`src/rtl/ucsbece154a_memif_pkg.sv`:
```
// Shared address map, FSM state encoding and helpers for the memory-request initiator.
package ucsbece154a_memif_pkg;

  localparam logic [31:0] TEXT_START_DEF = 32'h0040_0000;
  localparam logic [31:0] DATA_START_DEF = 32'h1000_0000;
  localparam int          TEXT_SIZE_DEF  = 64;
  localparam int          DATA_SIZE_DEF  = 64;

  typedef enum logic [1:0] {
    IDLE   = 2'd0,
    ACCESS = 2'd1,
    RESP   = 2'd2
  } memifState_e;

  function automatic logic [31:0] wordAlign(input logic [31:0] addr);
    return addr & ~32'h3;
  endfunction

endpackage

```
`src/rtl/ucsbece154a_memif_if.sv`:
```
// Request/response handshake between the multicycle controller (master) and the memory initiator (slave).
interface ucsbece154a_memif_if;

  logic        req_valid_i;
  logic        req_ready_o;
  logic        req_we_i;
  logic [31:0] req_addr_i;
  logic [31:0] req_wdata_i;
  logic        rsp_valid_o;
  logic        rsp_ready_i;
  logic [31:0] rsp_rdata_o;
  logic        rsp_err_o;

  modport master (
    output req_valid_i, req_we_i, req_addr_i, req_wdata_i, rsp_ready_i,
    input  req_ready_o, rsp_valid_o, rsp_rdata_o, rsp_err_o
  );

  modport slave (
    input  req_valid_i, req_we_i, req_addr_i, req_wdata_i, rsp_ready_i,
    output req_ready_o, rsp_valid_o, rsp_rdata_o, rsp_err_o
  );

endinterface

```
`src/rtl/ucsbece154a_addrchk.sv`:
```
// Combinational address-map check: flags addresses outside text/data and stores into text.
module ucsbece154a_addrchk
  import ucsbece154a_memif_pkg::*;
#(
  parameter logic [31:0] TEXT_START = TEXT_START_DEF,
  parameter int          TEXT_SIZE  = TEXT_SIZE_DEF,
  parameter logic [31:0] DATA_START = DATA_START_DEF,
  parameter int          DATA_SIZE  = DATA_SIZE_DEF
) (
  input  logic [31:0] i_addr,
  input  logic        i_we,
  output logic        o_fault
);

  localparam logic [31:0] TEXT_END = TEXT_START + 32'(4 * TEXT_SIZE);
  localparam logic [31:0] DATA_END = DATA_START + 32'(4 * DATA_SIZE);

  logic w_inText;
  logic w_inData;

  assign w_inText = (i_addr >= TEXT_START) && (i_addr < TEXT_END);
  assign w_inData = (i_addr >= DATA_START) && (i_addr < DATA_END);
  assign o_fault  = !(w_inText || w_inData) || (i_we && w_inText);

endmodule

```
`src/rtl/ucsbece154a_memif.sv`:
```
// Memory-request initiator with configurable wait states and fault reporting.
// Build option: UCSBECE154A_MEMIF_ALIGN_CHECK_EN makes misaligned addresses fault instead of being word-aligned.
module ucsbece154a_memif
  import ucsbece154a_memif_pkg::*;
#(
  parameter int          WAIT_CYCLES = 0,
  parameter logic [31:0] TEXT_START  = TEXT_START_DEF,
  parameter int          TEXT_SIZE   = TEXT_SIZE_DEF,
  parameter logic [31:0] DATA_START  = DATA_START_DEF,
  parameter int          DATA_SIZE   = DATA_SIZE_DEF
) (
  input  logic                      clk,
  input  logic                      reset_n_i,
  ucsbece154a_memif_if.slave        bus,
  output logic                      mem_we_o,
  output logic [31:0]               mem_a_o,
  output logic [31:0]               mem_wd_o,
  input  logic [31:0]               mem_rd_i
);

  memifState_e r_state;
  logic [3:0]  r_cnt;
  logic        r_we;
  logic        r_fault;
  logic        r_reqReady;
  logic        r_rspValid;
  logic [31:0] r_rdata;
  logic        r_err;
  logic        r_memWe;
  logic [31:0] r_memA;
  logic [31:0] r_memWd;

  logic [31:0] w_addr;
  logic        w_regionFault;
  logic        w_misFault;
  logic        w_fault;

`ifdef UCSBECE154A_MEMIF_ALIGN_CHECK_EN
  assign w_addr     = bus.req_addr_i;
  assign w_misFault = |bus.req_addr_i[1:0];
`else
  assign w_addr     = wordAlign(bus.req_addr_i);
  assign w_misFault = 1'b0;
`endif

  ucsbece154a_addrchk #(
    .TEXT_START (TEXT_START),
    .TEXT_SIZE  (TEXT_SIZE),
    .DATA_START (DATA_START),
    .DATA_SIZE  (DATA_SIZE)
  ) u_addrchk (
    .i_addr  (w_addr),
    .i_we    (bus.req_we_i),
    .o_fault (w_regionFault)
  );

  assign w_fault = w_regionFault | w_misFault;

  // mem_we is registered one edge early so it is high exactly during the final ACCESS cycle
  always_ff @(posedge clk or negedge reset_n_i) begin
    if (!reset_n_i) begin
      r_state    <= IDLE;
      r_cnt      <= 4'd0;
      r_we       <= 1'b0;
      r_fault    <= 1'b0;
      r_reqReady <= 1'b1;
      r_rspValid <= 1'b0;
      r_rdata    <= 32'd0;
      r_err      <= 1'b0;
      r_memWe    <= 1'b0;
      r_memA     <= 32'd0;
      r_memWd    <= 32'd0;
    end else begin
      case (r_state)
        IDLE: begin
          if (bus.req_valid_i) begin
            r_we       <= bus.req_we_i;
            r_fault    <= w_fault;
            r_memA     <= w_addr;
            r_memWd    <= bus.req_wdata_i;
            r_cnt      <= 4'(WAIT_CYCLES);
            r_memWe    <= bus.req_we_i && !w_fault && (WAIT_CYCLES == 0);
            r_reqReady <= 1'b0;
            r_state    <= ACCESS;
          end
        end
        ACCESS: begin
          if (r_cnt == 4'd0) begin
            r_rdata    <= (!r_we && !r_fault) ? mem_rd_i : 32'd0;
            r_err      <= r_fault;
            r_memWe    <= 1'b0;
            r_rspValid <= 1'b1;
            r_state    <= RESP;
          end else begin
            r_cnt   <= r_cnt - 4'd1;
            r_memWe <= (r_cnt == 4'd1) && r_we && !r_fault;
          end
        end
        RESP: begin
          if (bus.rsp_ready_i) begin
            r_rspValid <= 1'b0;
            r_reqReady <= 1'b1;
            r_state    <= IDLE;
          end
        end
        default: begin
          r_memWe    <= 1'b0;
          r_rspValid <= 1'b0;
          r_reqReady <= 1'b1;
          r_state    <= IDLE;
        end
      endcase
    end
  end

  assign bus.req_ready_o = r_reqReady;
  assign bus.rsp_valid_o = r_rspValid;
  assign bus.rsp_rdata_o = r_rdata;
  assign bus.rsp_err_o   = r_err;
  assign mem_we_o        = r_memWe;
  assign mem_a_o         = r_memA;
  assign mem_wd_o        = r_memWd;

endmodule

```
`src/flat_wrapper.sv`:
```
// flat-port wrapper written by rule: the top's interface ports become plain ports
module ucsbece154a_memif_flat import ucsbece154a_memif_pkg::*;
#(
  parameter int          WAIT_CYCLES = 0,
  parameter logic [31:0] TEXT_START  = TEXT_START_DEF,
  parameter int          TEXT_SIZE   = TEXT_SIZE_DEF,
  parameter logic [31:0] DATA_START  = DATA_START_DEF,
  parameter int          DATA_SIZE   = DATA_SIZE_DEF
)
  (clk, reset_n_i, mem_we_o, mem_a_o, mem_wd_o, mem_rd_i, bus_req_valid_i, bus_req_we_i, bus_req_addr_i, bus_req_wdata_i, bus_rsp_ready_i, bus_req_ready_o, bus_rsp_valid_o, bus_rsp_rdata_o, bus_rsp_err_o);
  ucsbece154a_memif_if bus_i ();
  input  logic clk;
  input  logic reset_n_i;
  output logic mem_we_o;
  output logic [31:0] mem_a_o;
  output logic [31:0] mem_wd_o;
  input  logic [31:0] mem_rd_i;
  input wire logic [$bits(bus_i.req_valid_i)-1:0] bus_req_valid_i;
  input wire logic [$bits(bus_i.req_we_i)-1:0] bus_req_we_i;
  input wire logic [$bits(bus_i.req_addr_i)-1:0] bus_req_addr_i;
  input wire logic [$bits(bus_i.req_wdata_i)-1:0] bus_req_wdata_i;
  input wire logic [$bits(bus_i.rsp_ready_i)-1:0] bus_rsp_ready_i;
  output wire logic [$bits(bus_i.req_ready_o)-1:0] bus_req_ready_o;
  output wire logic [$bits(bus_i.rsp_valid_o)-1:0] bus_rsp_valid_o;
  output wire logic [$bits(bus_i.rsp_rdata_o)-1:0] bus_rsp_rdata_o;
  output wire logic [$bits(bus_i.rsp_err_o)-1:0] bus_rsp_err_o;
  assign bus_i.req_valid_i = bus_req_valid_i;
  assign bus_i.req_we_i = bus_req_we_i;
  assign bus_i.req_addr_i = bus_req_addr_i;
  assign bus_i.req_wdata_i = bus_req_wdata_i;
  assign bus_i.rsp_ready_i = bus_rsp_ready_i;
  assign bus_req_ready_o = bus_i.req_ready_o;
  assign bus_rsp_valid_o = bus_i.rsp_valid_o;
  assign bus_rsp_rdata_o = bus_i.rsp_rdata_o;
  assign bus_rsp_err_o = bus_i.rsp_err_o;
  ucsbece154a_memif #(.WAIT_CYCLES(WAIT_CYCLES), .TEXT_START(TEXT_START), .TEXT_SIZE(TEXT_SIZE), .DATA_START(DATA_START), .DATA_SIZE(DATA_SIZE)) u_core (.clk(clk), .reset_n_i(reset_n_i), .bus(bus_i), .mem_we_o(mem_we_o), .mem_a_o(mem_a_o), .mem_wd_o(mem_wd_o), .mem_rd_i(mem_rd_i));
endmodule
```
`config.mk`:
```
export PLATFORM = ihp-sg13g2
export DESIGN_NAME = ucsbece154a_memif_flat
export DESIGN_NICKNAME = d
export VERILOG_FILES = /design/src/rtl/ucsbece154a_memif_pkg.sv /design/src/rtl/ucsbece154a_memif_if.sv /design/src/rtl/ucsbece154a_addrchk.sv /design/src/rtl/ucsbece154a_memif.sv /design/src/flat_wrapper.sv
export SDC_FILE = /design/constraint.sdc
export NUM_CORES = 1
export LEC_CHECK = 0
export BUFFER_PORTS_ARGS = -buffer_cell sg13g2_buf_2
export CAP_MARGIN = 30
export CORE_MARGIN = 20
export CORE_UTILIZATION = 48
export DETAILED_ROUTE_END_ITERATION = 8
export HOLD_SLACK_MARGIN = 0.05
export PLACE_DENSITY = 0.9
export SYNTH_ARGS = -nofsm -noshare
export SYNTH_HDL_FRONTEND = slang
export SYNTH_SLANG_ARGS = --single-unit
```
`constraint.sdc`:
```
create_clock -name clk -period 1.3 [get_ports clk]
set_input_delay 0.065 -clock clk [delete_from_list [all_inputs] [get_ports clk]]
set_output_delay 0.065 -clock clk [all_outputs]
set_load 0.02 [all_outputs]
```
# Word-level counts from Yosys, hierarchy flattened
# Cells that the tools add are included.
[word_totals]
ff_bits = 106
in_bits = 101
out_inout_bits = 100
word_cells = 66
[classes]
n_addsub = 1
n_lt_le_gt_ge = 4
n_eq_ne = 7
mux = 17
bitwise_logic = 3
n_reduce_logical = 23
[op_table]
columns = ["op", "n"]
rows = [
  [">= comparator 32 x 23 -> 1 bit (second input constant)", 1],
  [">= comparator 32 x 29 -> 1 bit (second input constant)", 1],
  ["less-than comparator 32 x 23 -> 1 bit (second input constant)", 1],
  ["less-than comparator 32 x 29 -> 1 bit (second input constant)", 1],
  ["two-way mux 32 bit", 1],
  ["AND reduction 3 bit", 4],
  ["one-hot mux 1 bit (3 select lines)", 3],
  ["two-way mux 4 bit", 2],
  ["one-hot mux 4 bit (2 select lines)", 1],
  ["logical AND 1 bit", 7],
  ["two-way mux 1 bit", 6],
  ["two-way mux 2 bit", 3],
  ["!= test 2 bit (second input constant)", 3],
  ["one-hot mux 2 bit (3 select lines)", 1],
  ["AND reduction 2 bit", 3],
  ["equality test 4 x 1 -> 1 bit (second input constant)", 1],
  ["zero test 1 bit", 4],
  ["zero test 4 bit", 1],
  ["subtractor 4 x 1 -> 4 bit (second input constant)", 1],
  ["NOT 1 bit", 3],
  ["equality test 2 x 1 -> 1 bit (second input constant)", 1],
  ["equality test 2 bit (second input constant)", 1],
  ["zero test 2 bit", 1],
  ["logical OR 1 bit", 2],
  ["2 further kinds", 2],
]

# Logic depth before layout (Yosys ltp)
[logic_depth]
ltp_word = 9
depth_mapped = 7
ltp_nobuf = 4

# Modules after synthesis
# From an unflattened synthesis, not the netlist that was laid out.
[hier_totals]
hier_cells = 304
area_unflattened_um2 = 8146.6
[modules_own_cells]
columns = ["mod", "n_inst", "cells_per_inst", "area_per_inst_um2", "seq_area_each_um2"]
rows = [
  ["ucsbece154a_memif", 1, 294, 8026.8, 5192.8],
  ["ucsbece154a_addrchk", 1, 10, 119.8, 0.0],
]

# Worst setup path after synthesis
# OpenSTA, ideal clock, no wires.
[synth_timing]
path_type = "register to register"
start = "register u_core.r_state[0]"
end = "register u_core.r_memA[19], in the netlist u_core.mem_a_o[19]"
setup_time_ns = 0.122
arrival_time_ns = 0.820
required_ns = 1.178
path_slack_ns = 0.358
path_stages_with_launch = 7
n_path_buf = 3
period_less_slack_ns = 0.942
path_cell_list = "dfrbpq_1 nor2_1 nand2_1 buf_2 buf_4 buf_4 mux2_1"
[synth_via]
elab_chain_len = 2
[synth_lines]
columns = ["element", "line_no", "source"]
rows = [
  ["start: declaration", "ucsbece154a_memif.sv:21", "memifState_e r_state;"],
  ["start signal: assignment", "ucsbece154a_memif.sv:62", "r_state <= IDLE;"],
  ["start signal: assignment", "ucsbece154a_memif.sv:84", "r_state <= ACCESS;"],
  ["start signal: assignment", "ucsbece154a_memif.sv:93", "r_state <= RESP;"],
  ["zero test 2 bit", "ucsbece154a_memif.sv:74", "case (r_state)"],
  ["AND reduction 2 bit (no source line)", "-", ""],
  ["end signal: assignment", "ucsbece154a_memif.sv:79", "r_memA <= w_addr;"],
  ["end: declaration", "ucsbece154a_memif.sv:30", "logic [31:0] r_memA;"],
]
# No other way between the ends.
# A chain may end at the register's enable or synchronous reset.

# Worst setup path in the final report
[layout_timing]
start = "register u_core.r_state[1]"
end = "register u_core.r_memA[15], in the netlist u_core.mem_a_o[15]"
# The elaborated chain is that of the path after synthesis.

==> summary.md <==
| Metric | Value |
|---|---|
| Final routed wirelength across all metal layers | 22800 µm |
| Critical path endpoint category | flop |
| Metal3 Routed Length | 9230 µm |
| Worst Setup Start Kind | flop |
| Sink count of the clock tree | 106 |
| PwrDens | 935 nW/µm² |
| Vias in the first global route | 4188 |
| Number of cells on the worst hold path | 4 |
| Timing-limited maximum frequency | 827 MHz |
| Total setup violations reported at the end of the flow | 0 |
| Fraction of layout cells with a size suffix above 1 | 33.9% |
| Total grt overflow | 0 |
| Routed WL per cell | 32.8 µm |
| Number of port buffers | 196 |
| Fraction of synthesized cell area taken by the top area cell type | 66.5% |
| Post-CTS setup buffer count | 0 |
| Run status | finished, violations left |
| Placement row count | 33 |
| Library cell occupying the most area in the post-synthesis netlist | dfrbpq_1 |
| Violated checks | fanout limit |
| Synth Cell Area | 7810 µm² |
| Sw Ratio | 25.5% |
| Vias | 4042 |
| Sw power | 2840 µW |
| Number of well taps | 0 |
| CTS H-tree depth | 4 |
| Maximum number of pins on one net before global-route repair | 17 |
| Count of final max-slew check failures | 0 |
| Weighted congestion reported at the end of routability-driven placement | 0.611 |
| I/O Pins | 201 |
| Worst Max-Slew Pin Slew | 0.240 ns |
| Launch point of the worst reg-to-reg path | u_core.r_state[1] |
| Length in cells of the worst reg-to-reg path | 5 |
| Lkg Pwr | 0.376 µW |
| Area growth from synthesis to layout | 52.2% |
| Setup TNS Final | 0 ns |
| Class of the most critical hold timing path | input pin to flop |
| Clock input transition at the sequential cells of the worst setup and hold paths | 0.04 ns |
| Die outline width | 168 µm |
| Sequential group share of total power | 56.4% |
| Clock tree from TritonCTS | built |
| CTS root buffer | buf_4 |
| Pins over their fanout limit | 1 |
| Detailed router's first-iteration violation count | 250 |
| Commonest cells after routing, fill and taps aside | buf_2, dfrbpq_1, dlygate4sd3_1, nand2_1, mux2_1 |
| Remaining antenna violation count | 0 |
| Final clock skew | 0.00649 ns |
| Filler instances | 579 |
| First-pass GRT wire length | 33500 µm |
| Total routing usage reported by global routing | 10.9% |
| Metal2 WL | 12700 µm |
| Gates resized, CTS repair | 0 |
| Drc violations | 0 |
| Starting utilization of the core area | 49.2% |
| Internal | 8270 µW |
| Slew HR | 90.4% |
| Max rail drop VDD | 11.0 mV |
| Worst min-delay path startpoint | mem_rd_i[30] |
| Worst-case clock buffer depth | 2 |
| Number of buffers created by CTS | 17 |
| Power share of the clock group | 15.6% |
| Register bit count reported by yosys | 106 |
| Most common cell after layout, fill and taps aside | buf_2 |
| YS warnings | 1 |
| Required time of the worst setup path | 1.51 ns |
| Setup repair after global routing missed its margin | false |
| Clock Latency Late Sink | 0.34 ns |
| Worst Path Arrival | 1.42 ns |
| Per-cell via count in the routed design | 5.81 |
| First-pass detailed-route iteration total | 4 |
| Startpoint of the worst setup timing path | u_core.r_state[1] |
| Die height | 168 µm |
| Worst Path Class, Setup | flop to flop |
| Die outline area | 28100 µm² |
| Fraction of the cycle the final worst path needs | 93.0% |
| Layout Nets | 793 |
| Number of antenna violations at the first check in global routing | 0 |
| Diode insertion count for antenna repair | 0 |
| Gate Count Post-Synth | 346 |
| Combinational fraction of design power | 27.9% |
| Count of max-cap constraint violations | 0 |
| Clock period minus final worst setup slack | 1.21 ns |
| Synth area leaders | dfrbpq_1, mux2_1, nand2_1, o21ai_1, nor4_1 |
| Hold violation count in the final report | 0 |
| Worst-path fanout max | 8 |
| Half-perimeter wire length after placement | 15000 µm |
| Number of buffers added to fix hold violations after cts | 98 |
| Metal4 routed wirelength | 940 µm |
| Fin Hold WS | 0.276 ns |
| Portion of the post-synthesis area used by sequential elements | 66.5% |
| Number of distinct library cell variants in the gate-level netlist after synthesis | 22 |
| Final Util | 74.9% |
| Core region area | 15900 µm² |
| Post-synthesis area per instance | 22.6 µm² |
-- worst max-delay path, stage by stage (launching register included) --
cell      delay, ns
dfrbpq_1       0.24
nor2_1         0.17
nand2_1        0.12
buf_2          0.15
buf_1          0.21
mux2_1         0.19
-- power groups by stage --
stage          sequential (µW)  combinational (µW)  clock [µW]
3_5_place_dp              6250                2850           0
4_1_cts                   6220                3020        1750
5_1_grt                   6340                3270        1860
6_report                  6270                3100        1740
2_1_floorplan             6720                1070           0
3_3_place_gp              6230                2760           0
-- cell families after synthesis --
| logic type | Yosys count | share of synthesized area (%) |
|---|---|---|
| compound gates | 46 | 5.37 |
| buf+inv | 23 | 2.60 |
| flops | 106 | 66.5 |
| mux | 62 | 14.4 |
| other cells | 1 | 0.0929 |
| simple gates | 108 | 11.0 |
-- cell usage after synthesis, drive strengths merged --
cell	n
tielo	1
a22oi	1
nand3	3
and2	1
buf	20
dfrbpq	106
or3	1
inv	3
mux2	62
a21oi	3
nand4	1
nor2	8
nand2	79
nor2b	3
o21ai	42
nor4	9
nand2b	3
-- per-layer routing --
metal   global-route usage [%]  share of wire (%)  vias to the layer above
Metal1                       -                  -                     1958
Metal2                    29.5                 55                     1943
Metal3                    15.4                 40                      139
Metal4                   0.698                4.1                        2
Metal5                       0              0.044                        -
-- state kept, by name, summed over array words and instances, names as in the netlist --
register                count
u_core.bus.rsp_rdata_o     32
u_core.mem_wd_o            32
u_core.mem_a_o             30
u_core.r_cnt                4
u_core.r_state              2
u_core.bus.req_ready_o      1
u_core.bus.rsp_err_o        1
u_core.bus.rsp_valid_o      1
u_core.mem_we_o             1
u_core.r_fault              1
u_core.r_we                 1
-- layout make-up --
cell class	instances	area (µm²)	share of cell area (%)
Sequential cell	106	5190	43.7
Inverter	3	16.3	0.137
Clock inverter	6	32.7	0.275
Clock buffer	17	392	3.30
Timing Repair Buffer	346	3830	32.2
Multi-Input combinational cell	216	2410	20.2
Tie cell	2	14.5	0.122
-- through the flow --
step	total power, µW	instances	instance area (µm²)	setup WS [ns]
after floorplan	7790	347	7820	0.358
after global placement	8990	573	9840	0.247
after detailed placement	9100	575	9860	0.177
after CTS	11000	696	11900	0.163
after global routing	11500	696	11900	0.0175
final	11100	696	11900	0.0906
-- final timing paths --
path                                                   end  slack [ns]
worst min register to register   u_core.bus.rsp_rdata_o[0]        0.29
worst max register to register          u_core.mem_a_o[15]        0.09
worst min-delay path            u_core.bus.rsp_rdata_o[30]        0.28
worst max-delay path                    u_core.mem_a_o[15]        0.09
max in group asynchronous                u_core.mem_a_o[4]        0.39
min in group asynchronous               u_core.mem_a_o[22]        0.37
(Power assumes the default switching activity.)
